This run uses the IHP SG13G2 PDK with a modified .lib file. The gates' delay, capacitance and power values were changed, so the results differ from those of the original IHP SG13G2. The other PDK files (.lef, .gds, wire RC) are unchanged.

### src/rtl/clk_time_setter_pkg.sv
// Shared types and constants for the front-panel time-set controller.
// Address codes match the clock core's load-port decode.
package clk_time_setter_pkg;

  typedef enum logic [2:0] {
    StIdle,
    StEditHr,
    StEditMin,
    StEditSec,
    StWrHr,
    StWrMin,
    StWrSec
  } state_e;

  localparam logic [1:0] AddrSec = 2'b00;
  localparam logic [1:0] AddrMin = 2'b01;
  localparam logic [1:0] AddrHr  = 2'b10;

  localparam logic [5:0] MaxHr     = 6'd23;
  localparam logic [5:0] MaxMinSec = 6'd59;

  // Modulo (max+1) step; up=1 increments, up=0 decrements with wrap.
  function automatic logic [5:0] step_mod(input logic [5:0] val, input logic [5:0] max,
                                          input logic up);
    logic [5:0] res;
    if (up) begin
      res = (val >= max) ? 6'd0 : val + 6'd1;
    end else begin
      res = (val == 6'd0) ? max : val - 6'd1;
    end
    return res;
  endfunction

endpackage

### src/rtl/clk_btn_edge.sv
// One-bit rising-edge detector on a synchronous, debounced button level.
// A held level produces exactly one edge pulse.
module clk_btn_edge (
  input  logic clk,
  input  logic reset,
  input  logic level,
  output logic rise
);

  logic prev_q;

  always_ff @(posedge clk or negedge reset) begin
    if (!reset) begin
      prev_q <= 1'b0;
    end else begin
      prev_q <= level;
    end
  end

  assign rise = level & ~prev_q;

endmodule

### src/rtl/clk_time_setter.sv
// Front-panel time-set controller: edits hr/min/sec shadows from buttons, then
// commits them to the clock core as three back-to-back single-cycle load writes.
module clk_time_setter
  import clk_time_setter_pkg::*;
#(
  parameter int unsigned TIMEOUT_CYCLES = 1_000_000_000,
  parameter int unsigned TIMEOUT_W      = 30
) (
  input  logic       clk,
  input  logic       reset,
  input  logic       btn_mode,
  input  logic       btn_inc,
  input  logic       btn_dec,
  output logic       load,
  output logic [1:0] addrs,
  output logic [5:0] data_out,
  output logic       edit_active,
  output logic [1:0] edit_field
);

  localparam logic [TIMEOUT_W-1:0] TimeoutLast = TIMEOUT_W'(TIMEOUT_CYCLES - 1);

  logic mode_e, inc_e, dec_e;

  clk_btn_edge u_edge_mode (
    .clk   (clk),
    .reset (reset),
    .level (btn_mode),
    .rise  (mode_e)
  );

  clk_btn_edge u_edge_inc (
    .clk   (clk),
    .reset (reset),
    .level (btn_inc),
    .rise  (inc_e)
  );

  clk_btn_edge u_edge_dec (
    .clk   (clk),
    .reset (reset),
    .level (btn_dec),
    .rise  (dec_e)
  );

  state_e               state_q;
  logic [5:0]           hr_q, min_q, sec_q;
  logic [TIMEOUT_W-1:0] cnt_q;
  logic                 step;

  // Exactly one of inc/dec: simultaneous edges cancel out.
  assign step = inc_e ^ dec_e;

  always_ff @(posedge clk or negedge reset) begin
    if (!reset) begin
      state_q     <= StIdle;
      hr_q        <= '0;
      min_q       <= '0;
      sec_q       <= '0;
      cnt_q       <= '0;
      load        <= 1'b0;
      addrs       <= AddrSec;
      data_out    <= '0;
      edit_active <= 1'b0;
      edit_field  <= 2'b00;
    end else begin
      load <= 1'b0;
      unique case (state_q)
        StIdle: begin
          if (mode_e) begin
            state_q     <= StEditHr;
            cnt_q       <= '0;
            edit_active <= 1'b1;
            edit_field  <= AddrHr;
          end
        end
        StEditHr, StEditMin, StEditSec: begin
          if (mode_e) begin
            cnt_q <= '0;
            if (state_q == StEditHr) begin
              state_q    <= StEditMin;
              edit_field <= AddrMin;
            end else if (state_q == StEditMin) begin
              state_q    <= StEditSec;
              edit_field <= AddrSec;
            end else begin
              state_q     <= StWrHr;
              edit_active <= 1'b0;
              edit_field  <= 2'b00;
              load        <= 1'b1;
              addrs       <= AddrHr;
              data_out    <= hr_q;
            end
          end else if (step) begin
            cnt_q <= '0;
            if (state_q == StEditHr) begin
              hr_q <= step_mod(hr_q, MaxHr, inc_e);
            end else if (state_q == StEditMin) begin
              min_q <= step_mod(min_q, MaxMinSec, inc_e);
            end else begin
              sec_q <= step_mod(sec_q, MaxMinSec, inc_e);
            end
          end else if (cnt_q == TimeoutLast) begin
            // Abort without writing; shadows keep what the user entered.
            state_q     <= StIdle;
            cnt_q       <= '0;
            edit_active <= 1'b0;
            edit_field  <= 2'b00;
          end else begin
            cnt_q <= cnt_q + 1'b1;
          end
        end
        StWrHr: begin
          state_q  <= StWrMin;
          load     <= 1'b1;
          addrs    <= AddrMin;
          data_out <= min_q;
        end
        StWrMin: begin
          state_q  <= StWrSec;
          load     <= 1'b1;
          addrs    <= AddrSec;
          data_out <= sec_q;
        end
        StWrSec: begin
          state_q <= StIdle;
        end
        default: begin
          state_q <= StIdle;
        end
      endcase
    end
  end

endmodule

### config.mk
export PLATFORM = ihp-sg13g2
export DESIGN_NAME = clk_time_setter
export DESIGN_NICKNAME = d
export VERILOG_FILES = /design/src/rtl/clk_time_setter_pkg.sv /design/src/rtl/clk_btn_edge.sv /design/src/rtl/clk_time_setter.sv
export SDC_FILE = /design/constraint.sdc
export NUM_CORES = 1
export LEC_CHECK = 0
export ABC_AREA = 1
export BUFFER_PORTS_ARGS = -buffer_cell sg13g2_buf_2
export CAP_MARGIN = 0
export CORE_ASPECT_RATIO = 1.1
export CORE_MARGIN = 20
export CORE_UTILIZATION = 35
export DETAILED_ROUTE_END_ITERATION = 12
export GPL_ROUTABILITY_DRIVEN = 0
export LIB_FILES = /design/modified/sg13g2_stdcell_typ_1p20V_25C.lib
export PLACE_DENSITY = 0.55
export SYNTH_ARGS = -nofsm -noshare
export SYNTH_HDL_FRONTEND = slang
export SYNTH_SLANG_ARGS = --single-unit
### constraint.sdc
create_clock -name clk -period 1.2 [get_ports clk]
set_input_delay 0.12 -clock clk [delete_from_list [all_inputs] [get_ports clk]]
set_output_delay 0.12 -clock clk [all_outputs]
set_load 0.01 [all_outputs]
### ihp-sg13g2_excerpts/config.mk
# Some lines of ihp-sg13g2/config.mk
# A value set with ?= is a default, which the design's own settings replace.
export DONT_USE_CELLS += \
sg13g2_lgcp_1 \
sg13g2_sighold \
sg13g2_slgcp_1 \
sg13g2_dfrbp_2
export IO_PLACER_V ?= Metal2
export IO_PLACER_H ?= Metal3
export CORE_MARGIN ?= 17.5
export PLACE_DENSITY ?= 0.65
export MIN_ROUTING_LAYER    ?= Metal2
export MAX_ROUTING_LAYER    ?= Metal5
### ihp-sg13g2_excerpts/tech.lef
# Some lines of ihp-sg13g2/lef/sg13g2_tech.lef
LAYER Metal1
  TYPE ROUTING ;
  DIRECTION HORIZONTAL ;
  PITCH 0.42 ;
  WIDTH 0.16 ;
END Metal1
LAYER Metal2
  TYPE ROUTING ;
  DIRECTION VERTICAL ;
  PITCH 0.48 ;
  WIDTH 0.20 ;
END Metal2
LAYER Metal3
  TYPE ROUTING ;
  DIRECTION HORIZONTAL ;
  PITCH 0.42 ;
  WIDTH 0.20 ;
END Metal3
LAYER Metal4
  TYPE ROUTING ;
  DIRECTION VERTICAL ;
  PITCH 0.48 ;
  WIDTH 0.20 ;
END Metal4
LAYER Metal5
  TYPE ROUTING ;
  DIRECTION HORIZONTAL ;
  PITCH 0.42 ;
  WIDTH 0.20 ;
END Metal5
# Some lines of ihp-sg13g2/lef/sg13g2_stdcell.lef
SITE CoreSite
  CLASS CORE ;
  SIZE 0.48 BY 3.78 ;
END CoreSite
### ihp-sg13g2_excerpts/setRC.tcl
# Some lines of ihp-sg13g2/setRC.tcl
# kohm/um and pF/um, for estimates until the routed wires are extracted.
set_layer_rc -layer Metal2 -resistance 2.53519E-03 -capacitance 1.69121E-04
set_layer_rc -layer Metal3 -resistance 1.54329E-03 -capacitance 1.82832E-04
set_layer_rc -layer Metal4 -resistance 6.31424E-04 -capacitance 1.66454E-04
set_layer_rc -layer Metal5 -resistance 6.84051E-04 -capacitance 8.57431E-05
set_wire_rc -signal -resistance 2.07259E-03 -capacitance 1.73072E-04
set_wire_rc -clock -resistance 2.48603E-03 -capacitance 1.44812E-04
### ihp-sg13g2_excerpts/modified/cells.lib
/* modified .lib (not the original values) */
/* An excerpt, not the whole library; the values are the modified ones that the flow read. Cells:
   for some kinds of gate, the type with the most instances after synthesis of the first run. Some
   cells of the worst setup path after synthesis of the first run are included. Some of that path's
   arcs have their delay table, with only the index points near the path's slews and loads. Further
   tables are examples, with their first few index points only. Other cells, attributes and tables
   are omitted. */
/* /design/modified/sg13g2_stdcell_typ_1p20V_25C.lib (modified) */
library (sg13g2_stdcell_typ_1p20V_25C) {
  delay_model : table_lookup;
  capacitive_load_unit (1,pf);
  leakage_power_unit : "1pW";
  time_unit : "1ns";
  voltage_unit : "1V";
  nom_voltage : 1.2;
  power_lut_template (POWER_7x7ds1) {
    variable_1 : input_transition_time;
    variable_2 : total_output_net_capacitance;
  }
  lu_table_template (TIMING_DELAY_7x7ds1) {
    variable_1 : input_net_transition;
    variable_2 : total_output_net_capacitance;
  }
  power_lut_template (passive_POWER_7x1ds1) {
    variable_1 : input_transition_time;
  }
  cell (sg13g2_a21oi_1) {
    area : 9.072;
    cell_leakage_power : 59.528;
    pin (Y) {
      direction : "output";
      function : "!((A1*A2)+B1)";
      timing () {
        related_pin : "A1";
        timing_sense : negative_unate;
        timing_type : combinational;
        cell_rise (TIMING_DELAY_7x7ds1) {
          index_1 ("0.0186, 0.0966");
          index_2 ("0.001, 0.0234");
          values ( \
            "0.0356518, 0.135814", \
            "0.0552123, 0.160483" \
          );
        }
      }
    }
    pin (A1) {
      direction : "input";
      capacitance : 0.00235086;
      rise_capacitance : 0.00232902;
      fall_capacitance : 0.0023727;
    }
    pin (A2) {
      direction : "input";
      capacitance : 0.0023786;
      rise_capacitance : 0.00241474;
      fall_capacitance : 0.00234246;
    }
    pin (B1) {
      direction : "input";
      capacitance : 0.00224507;
      rise_capacitance : 0.00230006;
      fall_capacitance : 0.00219008;
    }
  }
  cell (sg13g2_and3_1) {
    area : 12.7008;
    cell_leakage_power : 127.596;
    pin (X) {
      direction : "output";
      function : "(A*B*C)";
      timing () {
        related_pin : "A";
        timing_sense : positive_unate;
        timing_type : combinational;
        cell_rise (TIMING_DELAY_7x7ds1) {
          index_1 ("0.0186, 0.0966");
          index_2 ("0.001, 0.0234");
          values ( \
            "0.0827084, 0.152267", \
            "0.111964, 0.181993" \
          );
        }
      }
    }
    pin (A) {
      direction : "input";
      capacitance : 0.00218072;
      rise_capacitance : 0.0021746;
      fall_capacitance : 0.00218683;
    }
    pin (B) {
      direction : "input";
      capacitance : 0.00216239;
      rise_capacitance : 0.00219862;
      fall_capacitance : 0.00212617;
    }
    pin (C) {
      direction : "input";
      capacitance : 0.00216933;
      rise_capacitance : 0.00221588;
      fall_capacitance : 0.00212278;
    }
  }
  cell (sg13g2_buf_1) {
    area : 7.2576;
    cell_leakage_power : 90.4599;
    pin (X) {
      direction : "output";
      function : "A";
    }
    pin (A) {
      direction : "input";
      capacitance : 0.00181071;
      rise_capacitance : 0.00183418;
      fall_capacitance : 0.00178724;
    }
  }
  cell (sg13g2_buf_4) {
    area : 14.5152;
    pin (X) {
      direction : "output";
      function : "A";
      timing () {
        related_pin : "A";
        timing_sense : positive_unate;
        timing_type : combinational;
        cell_fall (TIMING_DELAY_7x7ds1) {
          index_1 ("0.0186, 0.0966, 0.174");
          index_2 ("0.001, 0.0936");
          values ( \
            "0.0430868, 0.0873857", \
            "0.0688931, 0.113888", \
            "0.0859222, 0.132356" \
          );
        }
      }
    }
    pin (A) {
      direction : "input";
      capacitance : 0.00296172;
      rise_capacitance : 0.00308736;
      fall_capacitance : 0.00283609;
    }
  }
  cell (sg13g2_dfrbpq_1) {
    area : 48.9888;
    cell_leakage_power : 398.202;
    pin (Q) {
      direction : "output";
      function : "IQ";
      timing () {
        related_pin : "CLK";
        timing_sense : non_unate;
        timing_type : rising_edge;
        cell_rise (TIMING_DELAY_7x7ds1) {
          index_1 ("0.0186, 0.0966");
          index_2 ("0.001, 0.0234");
          values ( \
            "0.179759, 0.254789", \
            "0.222965, 0.298657" \
          );
        }
      }
    }
    pin (CLK) {
      direction : "input";
      capacitance : 0.00268659;
      rise_capacitance : 0.00288027;
      fall_capacitance : 0.00246063;
      internal_power () {
        rise_power (passive_POWER_7x1ds1) {
          index_1 ("0.0186, 0.0966, 0.174");
          values ( \
            "0.0086165, 0.00831519, 0.00833578" \
          );
        }
      }
    }
    pin (D) {
      direction : "input";
      capacitance : 0.00137703;
      rise_capacitance : 0.00136724;
      fall_capacitance : 0.00138683;
    }
    pin (RESET_B) {
      direction : "input";
      capacitance : 0.00493406;
      rise_capacitance : 0.00494369;
      fall_capacitance : 0.00492603;
    }
    ff (IQ,IQN) {
      clear : "RESET_B'";
      clocked_on : "CLK";
      next_state : "D";
    }
  }
  cell (sg13g2_inv_1) {
    area : 5.4432;
    cell_leakage_power : 59.223;
    pin (Y) {
      direction : "output";
      function : "!(A)";
      internal_power () {
        related_pin : "A";
        rise_power (POWER_7x7ds1) {
          index_1 ("0.0186, 0.0966, 0.174");
          index_2 ("0.001, 0.0234, 0.039");
          values ( \
            "0.00127543, 0.00164013, 0.00163511", \
            "0.00127505, 0.00143711, 0.00150151", \
            "0.00142918, 0.00139033, 0.00142923" \
          );
        }
      }
    }
    pin (A) {
      direction : "input";
      capacitance : 0.00263805;
      rise_capacitance : 0.00268566;
      fall_capacitance : 0.00259045;
    }
  }
  cell (sg13g2_inv_4) {
    area : 10.8864;
    pin (Y) {
      direction : "output";
      function : "!(A)";
      timing () {
        related_pin : "A";
        timing_sense : negative_unate;
        timing_type : combinational;
        cell_fall (TIMING_DELAY_7x7ds1) {
          index_1 ("0.0186, 0.0966");
          index_2 ("0.001, 0.0936");
          values ( \
            "0.0143128, 0.0634606", \
            "0.0281427, 0.103556" \
          );
        }
      }
    }
    pin (A) {
      direction : "input";
      capacitance : 0.0103234;
      rise_capacitance : 0.0105085;
      fall_capacitance : 0.0101382;
    }
  }
  cell (sg13g2_nand2_1) {
    area : 7.2576;
    cell_leakage_power : 89.3702;
    pin (Y) {
      direction : "output";
      function : "!(A*B)";
    }
    pin (A) {
      direction : "input";
      capacitance : 0.00297251;
      rise_capacitance : 0.00301547;
      fall_capacitance : 0.00292955;
    }
    pin (B) {
      direction : "input";
      capacitance : 0.00306746;
      rise_capacitance : 0.00318891;
      fall_capacitance : 0.00294601;
    }
  }
  cell (sg13g2_nand3_1) {
    area : 9.072;
    pin (Y) {
      direction : "output";
      function : "!(A*B*C)";
      timing () {
        related_pin : "A";
        timing_sense : negative_unate;
        timing_type : combinational;
        cell_fall (TIMING_DELAY_7x7ds1) {
          index_1 ("0.0186, 0.0966, 0.174");
          index_2 ("0.001, 0.0234");
          values ( \
            "0.03119, 0.127973", \
            "0.0492886, 0.154128", \
            "0.0607996, 0.179154" \
          );
        }
      }
    }
    pin (A) {
      direction : "input";
      capacitance : 0.00296616;
      rise_capacitance : 0.00300321;
      fall_capacitance : 0.00292911;
    }
    pin (B) {
      direction : "input";
      capacitance : 0.00309977;
      rise_capacitance : 0.00320836;
      fall_capacitance : 0.00299119;
    }
    pin (C) {
      direction : "input";
      capacitance : 0.00306855;
      rise_capacitance : 0.00319326;
      fall_capacitance : 0.00294383;
    }
  }
  cell (sg13g2_nor2_1) {
    area : 7.2576;
    cell_leakage_power : 48.9249;
    pin (Y) {
      direction : "output";
      function : "!(A+B)";
      internal_power () {
        related_pin : "B";
        rise_power (POWER_7x7ds1) {
          index_1 ("0.0186, 0.0966");
          index_2 ("0.001, 0.0234, 0.039");
          values ( \
            "0.00244761, 0.00290542, 0.00290816", \
            "0.00235621, 0.00262787, 0.00266679" \
          );
        }
      }
    }
    pin (A) {
      direction : "input";
      capacitance : 0.00240214;
      rise_capacitance : 0.00237962;
      fall_capacitance : 0.00242465;
    }
    pin (B) {
      direction : "input";
      capacitance : 0.00230606;
      rise_capacitance : 0.00236429;
      fall_capacitance : 0.00224782;
    }
  }
  cell (sg13g2_nor2_2) {
    area : 10.8864;
    pin (Y) {
      direction : "output";
      function : "!(A+B)";
      timing () {
        related_pin : "B";
        timing_sense : negative_unate;
        timing_type : combinational;
        cell_fall (TIMING_DELAY_7x7ds1) {
          index_1 ("0.0186, 0.0966");
          index_2 ("0.001, 0.0234");
          values ( \
            "0.0130397, 0.0314229", \
            "0.025498, 0.0574529" \
          );
        }
      }
    }
    pin (A) {
      direction : "input";
      capacitance : 0.00458462;
      rise_capacitance : 0.0045485;
      fall_capacitance : 0.00462074;
    }
    pin (B) {
      direction : "input";
      capacitance : 0.00442741;
      rise_capacitance : 0.00454338;
      fall_capacitance : 0.00431143;
    }
  }
  cell (sg13g2_o21ai_1) {
    area : 9.072;
    cell_leakage_power : 87.3816;
    pin (Y) {
      direction : "output";
      function : "!((A1+A2)*B1)";
      timing () {
        related_pin : "A1";
        timing_sense : negative_unate;
        timing_type : combinational;
        cell_rise (TIMING_DELAY_7x7ds1) {
          index_1 ("0.0186, 0.0966");
          index_2 ("0.001, 0.0234, 0.039");
          values ( \
            "0.0474575, 0.158775, 0.234999", \
            "0.0676973, 0.181783, 0.258207" \
          );
        }
      }
    }
    pin (A1) {
      direction : "input";
      capacitance : 0.00300068;
      rise_capacitance : 0.00308312;
      fall_capacitance : 0.00291824;
    }
    pin (A2) {
      direction : "input";
      capacitance : 0.00297313;
      rise_capacitance : 0.00313951;
      fall_capacitance : 0.00280676;
    }
    pin (B1) {
      direction : "input";
      capacitance : 0.00285657;
      rise_capacitance : 0.00293666;
      fall_capacitance : 0.00277648;
    }
  }
  cell (sg13g2_xnor2_1) {
    area : 14.5152;
    cell_leakage_power : 183.081;
    pin (Y) {
      direction : "output";
      function : "!(A^B)";
      timing () {
        related_pin : "A";
        timing_sense : non_unate;
        timing_type : combinational;
        cell_rise (TIMING_DELAY_7x7ds1) {
          index_1 ("0.0186, 0.0966, 0.174");
          index_2 ("0.001, 0.0234");
          values ( \
            "0.0369893, 0.126762", \
            "0.0557177, 0.148636", \
            "0.0673521, 0.16753" \
          );
        }
      }
    }
    pin (A) {
      direction : "input";
      capacitance : 0.00432878;
      rise_capacitance : 0.00435433;
      fall_capacitance : 0.00430322;
    }
    pin (B) {
      direction : "input";
      capacitance : 0.003918;
      rise_capacitance : 0.0039344;
      fall_capacitance : 0.0039016;
    }
  }
}
# results with the modified .lib
## Cells and area after synthesis of the first run, for the excerpt's cell types

Instances and area:

| library cell | count | area (sq um) |
|---|---|---|
| inv_1 | 86 | 468.1 |
| nor2_1 | 85 | 616.9 |
| dfrbpq_1 | 66 | 3233.3 |
| nand2_1 | 52 | 377.4 |
| a21oi_1 | 37 | 335.7 |
| o21ai_1 | 31 | 281.2 |
| nand3_1 | 30 | 272.2 |
| buf_1 | 10 | 72.6 |
| xnor2_1 | 3 | 43.5 |
| nor2_2 | 2 | 21.8 |
| buf_4 | 1 | 14.5 |
| and3_1 | 1 | 12.7 |
| inv_4 | 1 | 10.9 |
| types not in the excerpt (14) | 81 | 856.2 |
| total | 486 | 6616.9 |

## Cell delays on the worst setup path before layout of the first run

Ideal clock, no wire load.

| launch | value |
|---|---|
| path kind | reg2reg |
| clock arrival at the launching flip-flop | 0.0000 ns |

Arc by arc:

| library cell | pins | edge in and out | input slew (ns) | fanout | load (pF) | arc delay (ns) |
|---|---|---|---|---|---|---|
| dfrbpq_1 | CLK -> Q | rise -> rise | 0.0000 | 1 | 0.0105 | 0.2012 |
| inv_4 | A -> Y | rise -> fall | 0.0617 | 4 | 0.0106 | 0.0285 |
| nor2b_1 | A -> Y | fall -> rise | 0.0190 | 2 | 0.0094 | 0.0561 |
| nand2_2 | B -> Y | rise -> fall | 0.0627 | 4 | 0.0111 | 0.0501 |
| nor3_2 | C -> Y | fall -> rise | 0.0359 | 2 | 0.0054 | 0.0471 |
| nand3_1 | A -> Y | rise -> fall | 0.0482 | 3 | 0.0102 | 0.0790 |
| nor3_2 | C -> Y | fall -> rise | 0.0782 | 1 | 0.0030 | 0.0484 |
| nand3_1 | A -> Y | rise -> fall | 0.0430 | 4 | 0.0125 | 0.0877 |
| nor3_2 | C -> Y | fall -> rise | 0.0907 | 4 | 0.0107 | 0.0745 |
| nand3_1 | A -> Y | rise -> fall | 0.0739 | 1 | 0.0028 | 0.0524 |
| buf_4 | A -> X | fall -> fall | 0.0412 | 6 | 0.0210 | 0.0602 |
| nor3_2 | C -> Y | fall -> rise | 0.0218 | 3 | 0.0069 | 0.0488 |
| nor2b_2 | B_N -> Y | rise -> rise | 0.0540 | 2 | 0.0069 | 0.0748 |
| nor2_2 | B -> Y | rise -> fall | 0.0316 | 1 | 0.0043 | 0.0182 |
| nor2_2 | B -> Y | fall -> rise | 0.0158 | 1 | 0.0014 | 0.0208 |

| at the end point | value |
|---|---|
| arrival time | 0.9477 ns |
| required time | 1.0684 ns |
| path slack | 0.1206 ns |

# results with the modified .lib
==> impl_metrics.yaml, run 1 <==
status:
  status: "finished with violations"
  violations: "fanout limit"
synthesis:
  synth.avg_cell_area_um2: 13.6
  ys_seq_area_frac: 0.489
  syn-num-nets: 491
  synth_area_leader_cell: "dfrbpq_1"
  synth.distinct_cells: 27
  synth_top_area_frac: 0.489
  syn-instance-count: 486
  yosysMostFrequentCell: "inv_1"
  synthTopCellsByArea: "dfrbpq_1 49%, nor2_1 9.3%, inv_1 7.1%"
  yosys-top-cells-count: "86 x inv_1, 85 x nor2_1, 66 x dfrbpq_1"
  syn-cell-area_um2: 6620
  ys_warn_count: 1
  synth-seq-cells: 66
  synth_ff_type: "dfrbpq_1"
worst_setup_path:
  crit_path_max_fanout: 6
  critPathCaptureType: "flop"
  cp_data_required_time_ps: 1240
  arrival_ps: 1190
  rr_endpoint: "cnt_q[28]"
  worstSetupPathType: "reg2reg"
  rrSetupSlack_ps: 50
  ff2ff_path_depth: 14
  timing.rr.start: "cnt_q[0]"
  startpoint_type: "flop"
route:
  drc: 0
  vias: 3404
  drtPass1Iterations: 4
  avgViaCountPerCell: 6.07
  avgRoutedWirePerCell_um: 21.5
  metal3WireLength_um: 4900
  drt-initial-drc-count: 175
  wl_metal2_um: 6840
  wirelength_um: 12100
  final_antenna_net_count: 0
  metal4_wirelength_um: 327
finish:
  final_util: 0.428
  syn2layout_area_growth_pct: 18.0
  seq_area_um2: 3240
  final_area_um2: 7810
  nets: 554
  diodes: 0
  multi_input_area_um2: 2830
  drive_above_1_share: 0.105
  nFillCells: 1149
timing:
  period_share: 0.958
  drv_fanout: 1
  setup_tns_ps: 0
  rsz0062_at_grt: "true"
  hold_viol_final: 0
  slew_headroom: 0.927
  period_needed_ps: 1150
  max_freq_ghz: 0.870
  fin_ws_ps: 50.8
  slew_violations: 0
  worstMarginPinSlew_ps: 182
  fin_worst_skew_ps: 6.45
  setup_viol: 0
power:
  p_total_w: 0.00758
  p_per_area_nw_per_um2: 971
  p_leak_nw: 604
  irDropWorstVdd_mv: 4.87
placement:
  io_buffer_count: 16
  post-place-ws_ps: 23.2
  hpwl_um: 9150
  place_area_um2: 6910
die:
  row_count: 37
  core_area_um2: 18300
  dieArea_um2: 31500
  initial_utilization: 0.362
  die-height_um: 184
  die_w_um: 171
  tap_cells: 0
  ios: 17
grt:
  antenna_found_initial: 0
  grt_pass1_wl_um: 19400
  grt_pass1_vias: 3245
  gr-total-overflow: 0
  grt_usage: 0.0542
  grt_max_degree: 17
flow_run:
  cap_violations: 0
hold_path:
  holdPathEnd: "u_edge_inc.prev_q"
  min-delay-start: "btn_inc"
  worstHoldPathType: "in2reg"
  worstHoldPathCells: 1
clock_network:
  ctsHoldBuffers: 0
  clock_latency_ps: 180
  cts_tree: "built"
  clk_pin_slew_ps: 20
  cts_num_sinks: 66
  h-tree-depth: 4
  cts_buffer_depth: 2
  cts_root_buf: "buf_8"
  cts_buffers: 17
[per-stage QoR]
stage / hold WS (ps) / cells
2_1_floorplan: 157 / 486
3_3_place_gp: 202 / 523
3_5_place_dp: 202 / 523
4_1_cts: 11.8 / 554
5_1_grt: 12.6 / 561
6_report: 27.0 / 561
[cells in the final DEF, fill, tap and decap left out, types with 3 or more instances in the layout]
cell,synthesis,routed
a22oi_1,6,6
nand2_1,52,52
o21ai_1,31,31
nor2_2,2,3
nand4_1,4,4
xnor2_1,3,3
nor2_1,85,84
nand2b_1,6,6
buf_16,0,16
a21oi_1,37,37
inv_1,86,98
dfrbpq_1,66,64
nor2b_1,4,3
nor3_2,7,7
nand3_1,30,30
nor4_1,6,6
nor2b_2,2,3
buf_1,10,34
buf_2,0,21
nor3_1,39,39
[metal layers]
| metal | part of all wire | vias up | GRT usage |
|---|---|---|---|
| Metal1 | - | 1767 | - |
| Metal4 | 0.027 | 4 | 0.000867 |
| Metal3 | 0.41 | 82 | 0.0802 |
| Metal5 | 0.00066 | - | 0 |
| Metal2 | 0.57 | 1551 | 0.143 |
[how the worst max path moves through the flow]
| stage | startpoint | cells after the start | to |
|---|---|---|---|
| after detailed placement | cnt_q[3] | 14 | cnt_q[28] |
| after CTS | cnt_q[0] | 14 | cnt_q[28] |
| after global placement | cnt_q[0] | 16 | cnt_q[19] |
| after floorplan | cnt_q[3] | 14 | cnt_q[28] |
| after global routing | cnt_q[1] | 14 | cnt_q[28] |
| final | cnt_q[0] | 14 | cnt_q[28] |
[worst max-delay path: stages (launching register included)]
cell and delay (ps):
dfrbpq_2 210, nand2_2 40, nor2b_2 60, nand2_2 50, nor3_2 60, nand3_1 100
nor3_2 60, nand3_1 70, nor3_2 60, nand3_1 50, buf_2 70, nor3_2 60
nor2b_2 80, nor2_2 20, nor2_2 20
[where the power goes]
part           switching [W]  total (W)  internal (W)
Combinational        0.00124    0.00195      0.000708
Clock               0.000771    0.00254       0.00177
Sequential          0.000194    0.00309       0.00290
Total                0.00221    0.00758       0.00537
[sequential cells by signal, indices dropped and copies added (netlist names)]
signal              count
edit_active             1
min_q                   6
sec_q                   6
cnt_q                  30
load                    1
u_edge_dec.prev_q       1
u_edge_inc.prev_q       1
u_edge_mode.prev_q      1
hr_q                    6
addrs                   2
edit_field              2
state_q                 3
data_out                6
[layout make-up]
| class | instances | area share |
|---|---|---|
| Clock buffer | 17 | 0.0960 |
| Clock inverter | 14 | 0.00976 |
| Inverter | 87 | 0.0618 |
| Multi-Input combinational cell | 322 | 0.362 |
| Sequential cell | 66 | 0.415 |
| Timing Repair Buffer | 55 | 0.0560 |
[logic make-up (layout without fill, tap and decap cells)]
group,Yosys count,after routing,share of synthesized area
XOR/XNOR,4,4,0.00877
AO/OA/AOI/OAI,76,76,0.107
buffers and inverters,98,173,0.0856
AND/OR/NAND/NOR,242,242,0.310
flip-flops,66,66,0.489
[timing repair]
item | 4_1_cts | 5_1_grt
endpoints found under the hold margin | 0 | 0
endpoints found under the setup margin | 0 | 14
gates resized for setup | 0 | 7
setup buffers | 0 | 7
Note: power is estimated with default switching activity, not from simulation.
==> run 2, diff against run 1 <==
==> constraint.sdc (replaced) <==
create_clock -name clk -period 1.2 [get_ports clk]
set_input_delay 0.18 -clock clk [delete_from_list [all_inputs] [get_ports clk]]
set_output_delay 0.18 -clock clk [all_outputs]
set_load 0.01 [all_outputs]
# results with the modified .lib
==> impl_metrics.yaml, run 2 (synthesis results as in run 1) <==
die:
  die_w_um: 171
  ios: 17
  die-height_um: 184
  tap_cells: 0
  row_count: 37
  initial_utilization: 0.362
  dieArea_um2: 31500
  core_area_um2: 18300
grt:
  gr-total-overflow: 0
  grt_pass1_wl_um: 19400
  grt_max_degree: 17
  grt_pass1_vias: 3272
  antenna_found_initial: 0
  grt_usage: 0.0540
route:
  drt-initial-drc-count: 155
  vias: 3295
  final_antenna_net_count: 0
  wl_metal2_um: 6730
  metal3WireLength_um: 4870
  wirelength_um: 11800
  metal4_wirelength_um: 213
  avgViaCountPerCell: 5.82
  drtPass1Iterations: 4
  avgRoutedWirePerCell_um: 20.9
  drc: 0
finish:
  largest-register: "cnt_q"
  multi_input_area_um2: 2840
  seq_area_um2: 3240
  final_common_cell: "inv_1"
  syn2layout_area_growth_pct: 18.6
  finalNonFillerCells: 566
  largest_reg_flops: 30
  nFillCells: 1150
  drive_above_1_share: 0.101
  nets: 559
  layout_common_cells: "99 x inv_1, 83 x nor2_1, 65 x dfrbpq_1, 50 x nand2_1, 42 x buf_1"
  diodes: 0
clock_network:
  clk_pin_slew_ps: 20
  h-tree-depth: 4
  ctsHoldBuffers: 0
  clock_latency_ps: 180
  cts_buffer_depth: 2
  cts_root_buf: "buf_8"
  cts_tree: "built"
  cts_num_sinks: 66
  cts_buffers: 17
placement:
  place_inst: 524
  hpwl_um: 9190
  io_buffer_count: 16
timing:
  worstMarginPinSlew_ps: 186
  slew_headroom: 0.926
  slew_violations: 0
  setup_viol: 0
  fin_worst_skew_ps: 10.7
  period_share: 0.941
  hold_viol_final: 0
  rsz0062_at_grt: "true"
  timing.hold.ws_ps: 80.0
  max_freq_ghz: 0.886
  drv_fanout: 1
  period_needed_ps: 1130
worst_setup_path:
  ff2ff_path_depth: 14
  critPathCaptureType: "flop"
  arrival_ps: 1170
  rrSetupSlack_ps: 70
  rr_endpoint: "cnt_q[28]"
  crit_start: "cnt_q[3]"
  startpoint_type: "flop"
  cp-endpoint: "cnt_q[28]"
  worstSetupPathType: "reg2reg"
  crit_path_max_fanout: 5
  timing.rr.start: "cnt_q[3]"
  cp_data_required_time_ps: 1240
flow_run:
  cap_violations: 0
status:
  violations: "fanout limit"
  status: "finished with violations"
power:
  irDropWorstVdd_mv: 12.3
  p_per_area_nw_per_um2: 954
  p_leak_nw: 599
hold_path:
  worstHoldPathType: "in2reg"
  min-delay-start: "btn_inc"
## run 2: changes by cell type in the layout (fill, tap and decap cells not counted), moves of 2 or more
cell and change:
buf_1 +8, buf_2 -3, nand2_1 -2, nand2_2 +2
## run 2: per-stage QoR
stage          setup TNS, ps   util  worst slack (ps)  cell area (um^2)  power [W]
6_report                   0  0.430              71.3              7850    0.00749
5_1_grt                -77.8  0.430             -37.0              7850    0.00797
4_1_cts                    0  0.424              55.6              7740    0.00755
3_5_place_dp               0  0.379              54.1              6920    0.00500
2_1_floorplan              0      -               121              6620    0.00436
3_3_place_gp               0  0.379              90.5              6920    0.00498
## run 2: power breakdown
| group | switching, W | internal, W | total [W] |
|---|---|---|---|
| clock network | 0.000734 | 0.00177 | 0.00250 |
| registers | 0.000189 | 0.00289 | 0.00308 |
| logic | 0.00120 | 0.000699 | 0.00190 |
## run 2: how the worst min path moves through the flow
| stage | slack [ps] | endpoint | depth (start not counted) |
|---|---|---|---|
| after detailed placement | 260 | u_edge_dec.prev_q | 1 |
| after global routing | 50 | u_edge_dec.prev_q | 1 |
| after global placement | 260 | u_edge_dec.prev_q | 1 |
| final | 80 | u_edge_inc.prev_q | 1 |
| after CTS | 70 | u_edge_mode.prev_q | 1 |
| after floorplan | 220 | u_edge_dec.prev_q | 0 |
## run 2: layout make-up
class	instances	area share
clock inverter	14	0.00971
inverter	87	0.0613
timing repair buffer	60	0.0596
multi-input combinational	322	0.362
clock buffer	17	0.0955
sequential	66	0.412
## run 2: timing repair
action                                  CTS  global route
resized for setup                         0             8
endpoints found under the setup margin    0             9
setup buffers                             0            11
## run 2: critical path, stage by stage (launching register included)
cell	delay, ps
dfrbpq_1	210
inv_4	30
nor2b_1	70
nand2_2	60
nor3_2	60
nand3_1	80
nor3_2	50
nand3_1	70
nor3_2	60
nand3_1	50
buf_2	70
nor3_2	60
nor2b_2	90
nor2_2	20
nor2_2	30
## run 2: per-layer routing
layer | vias to the layer above | track usage | part of all wire
Metal2 | 1466 | 0.139 | 0.57
Metal4 | 0 | 0 | 0.018
Metal5 | - | 0 | 0
Metal3 | 46 | 0.0830 | 0.41
Metal1 | 1783 | - | -
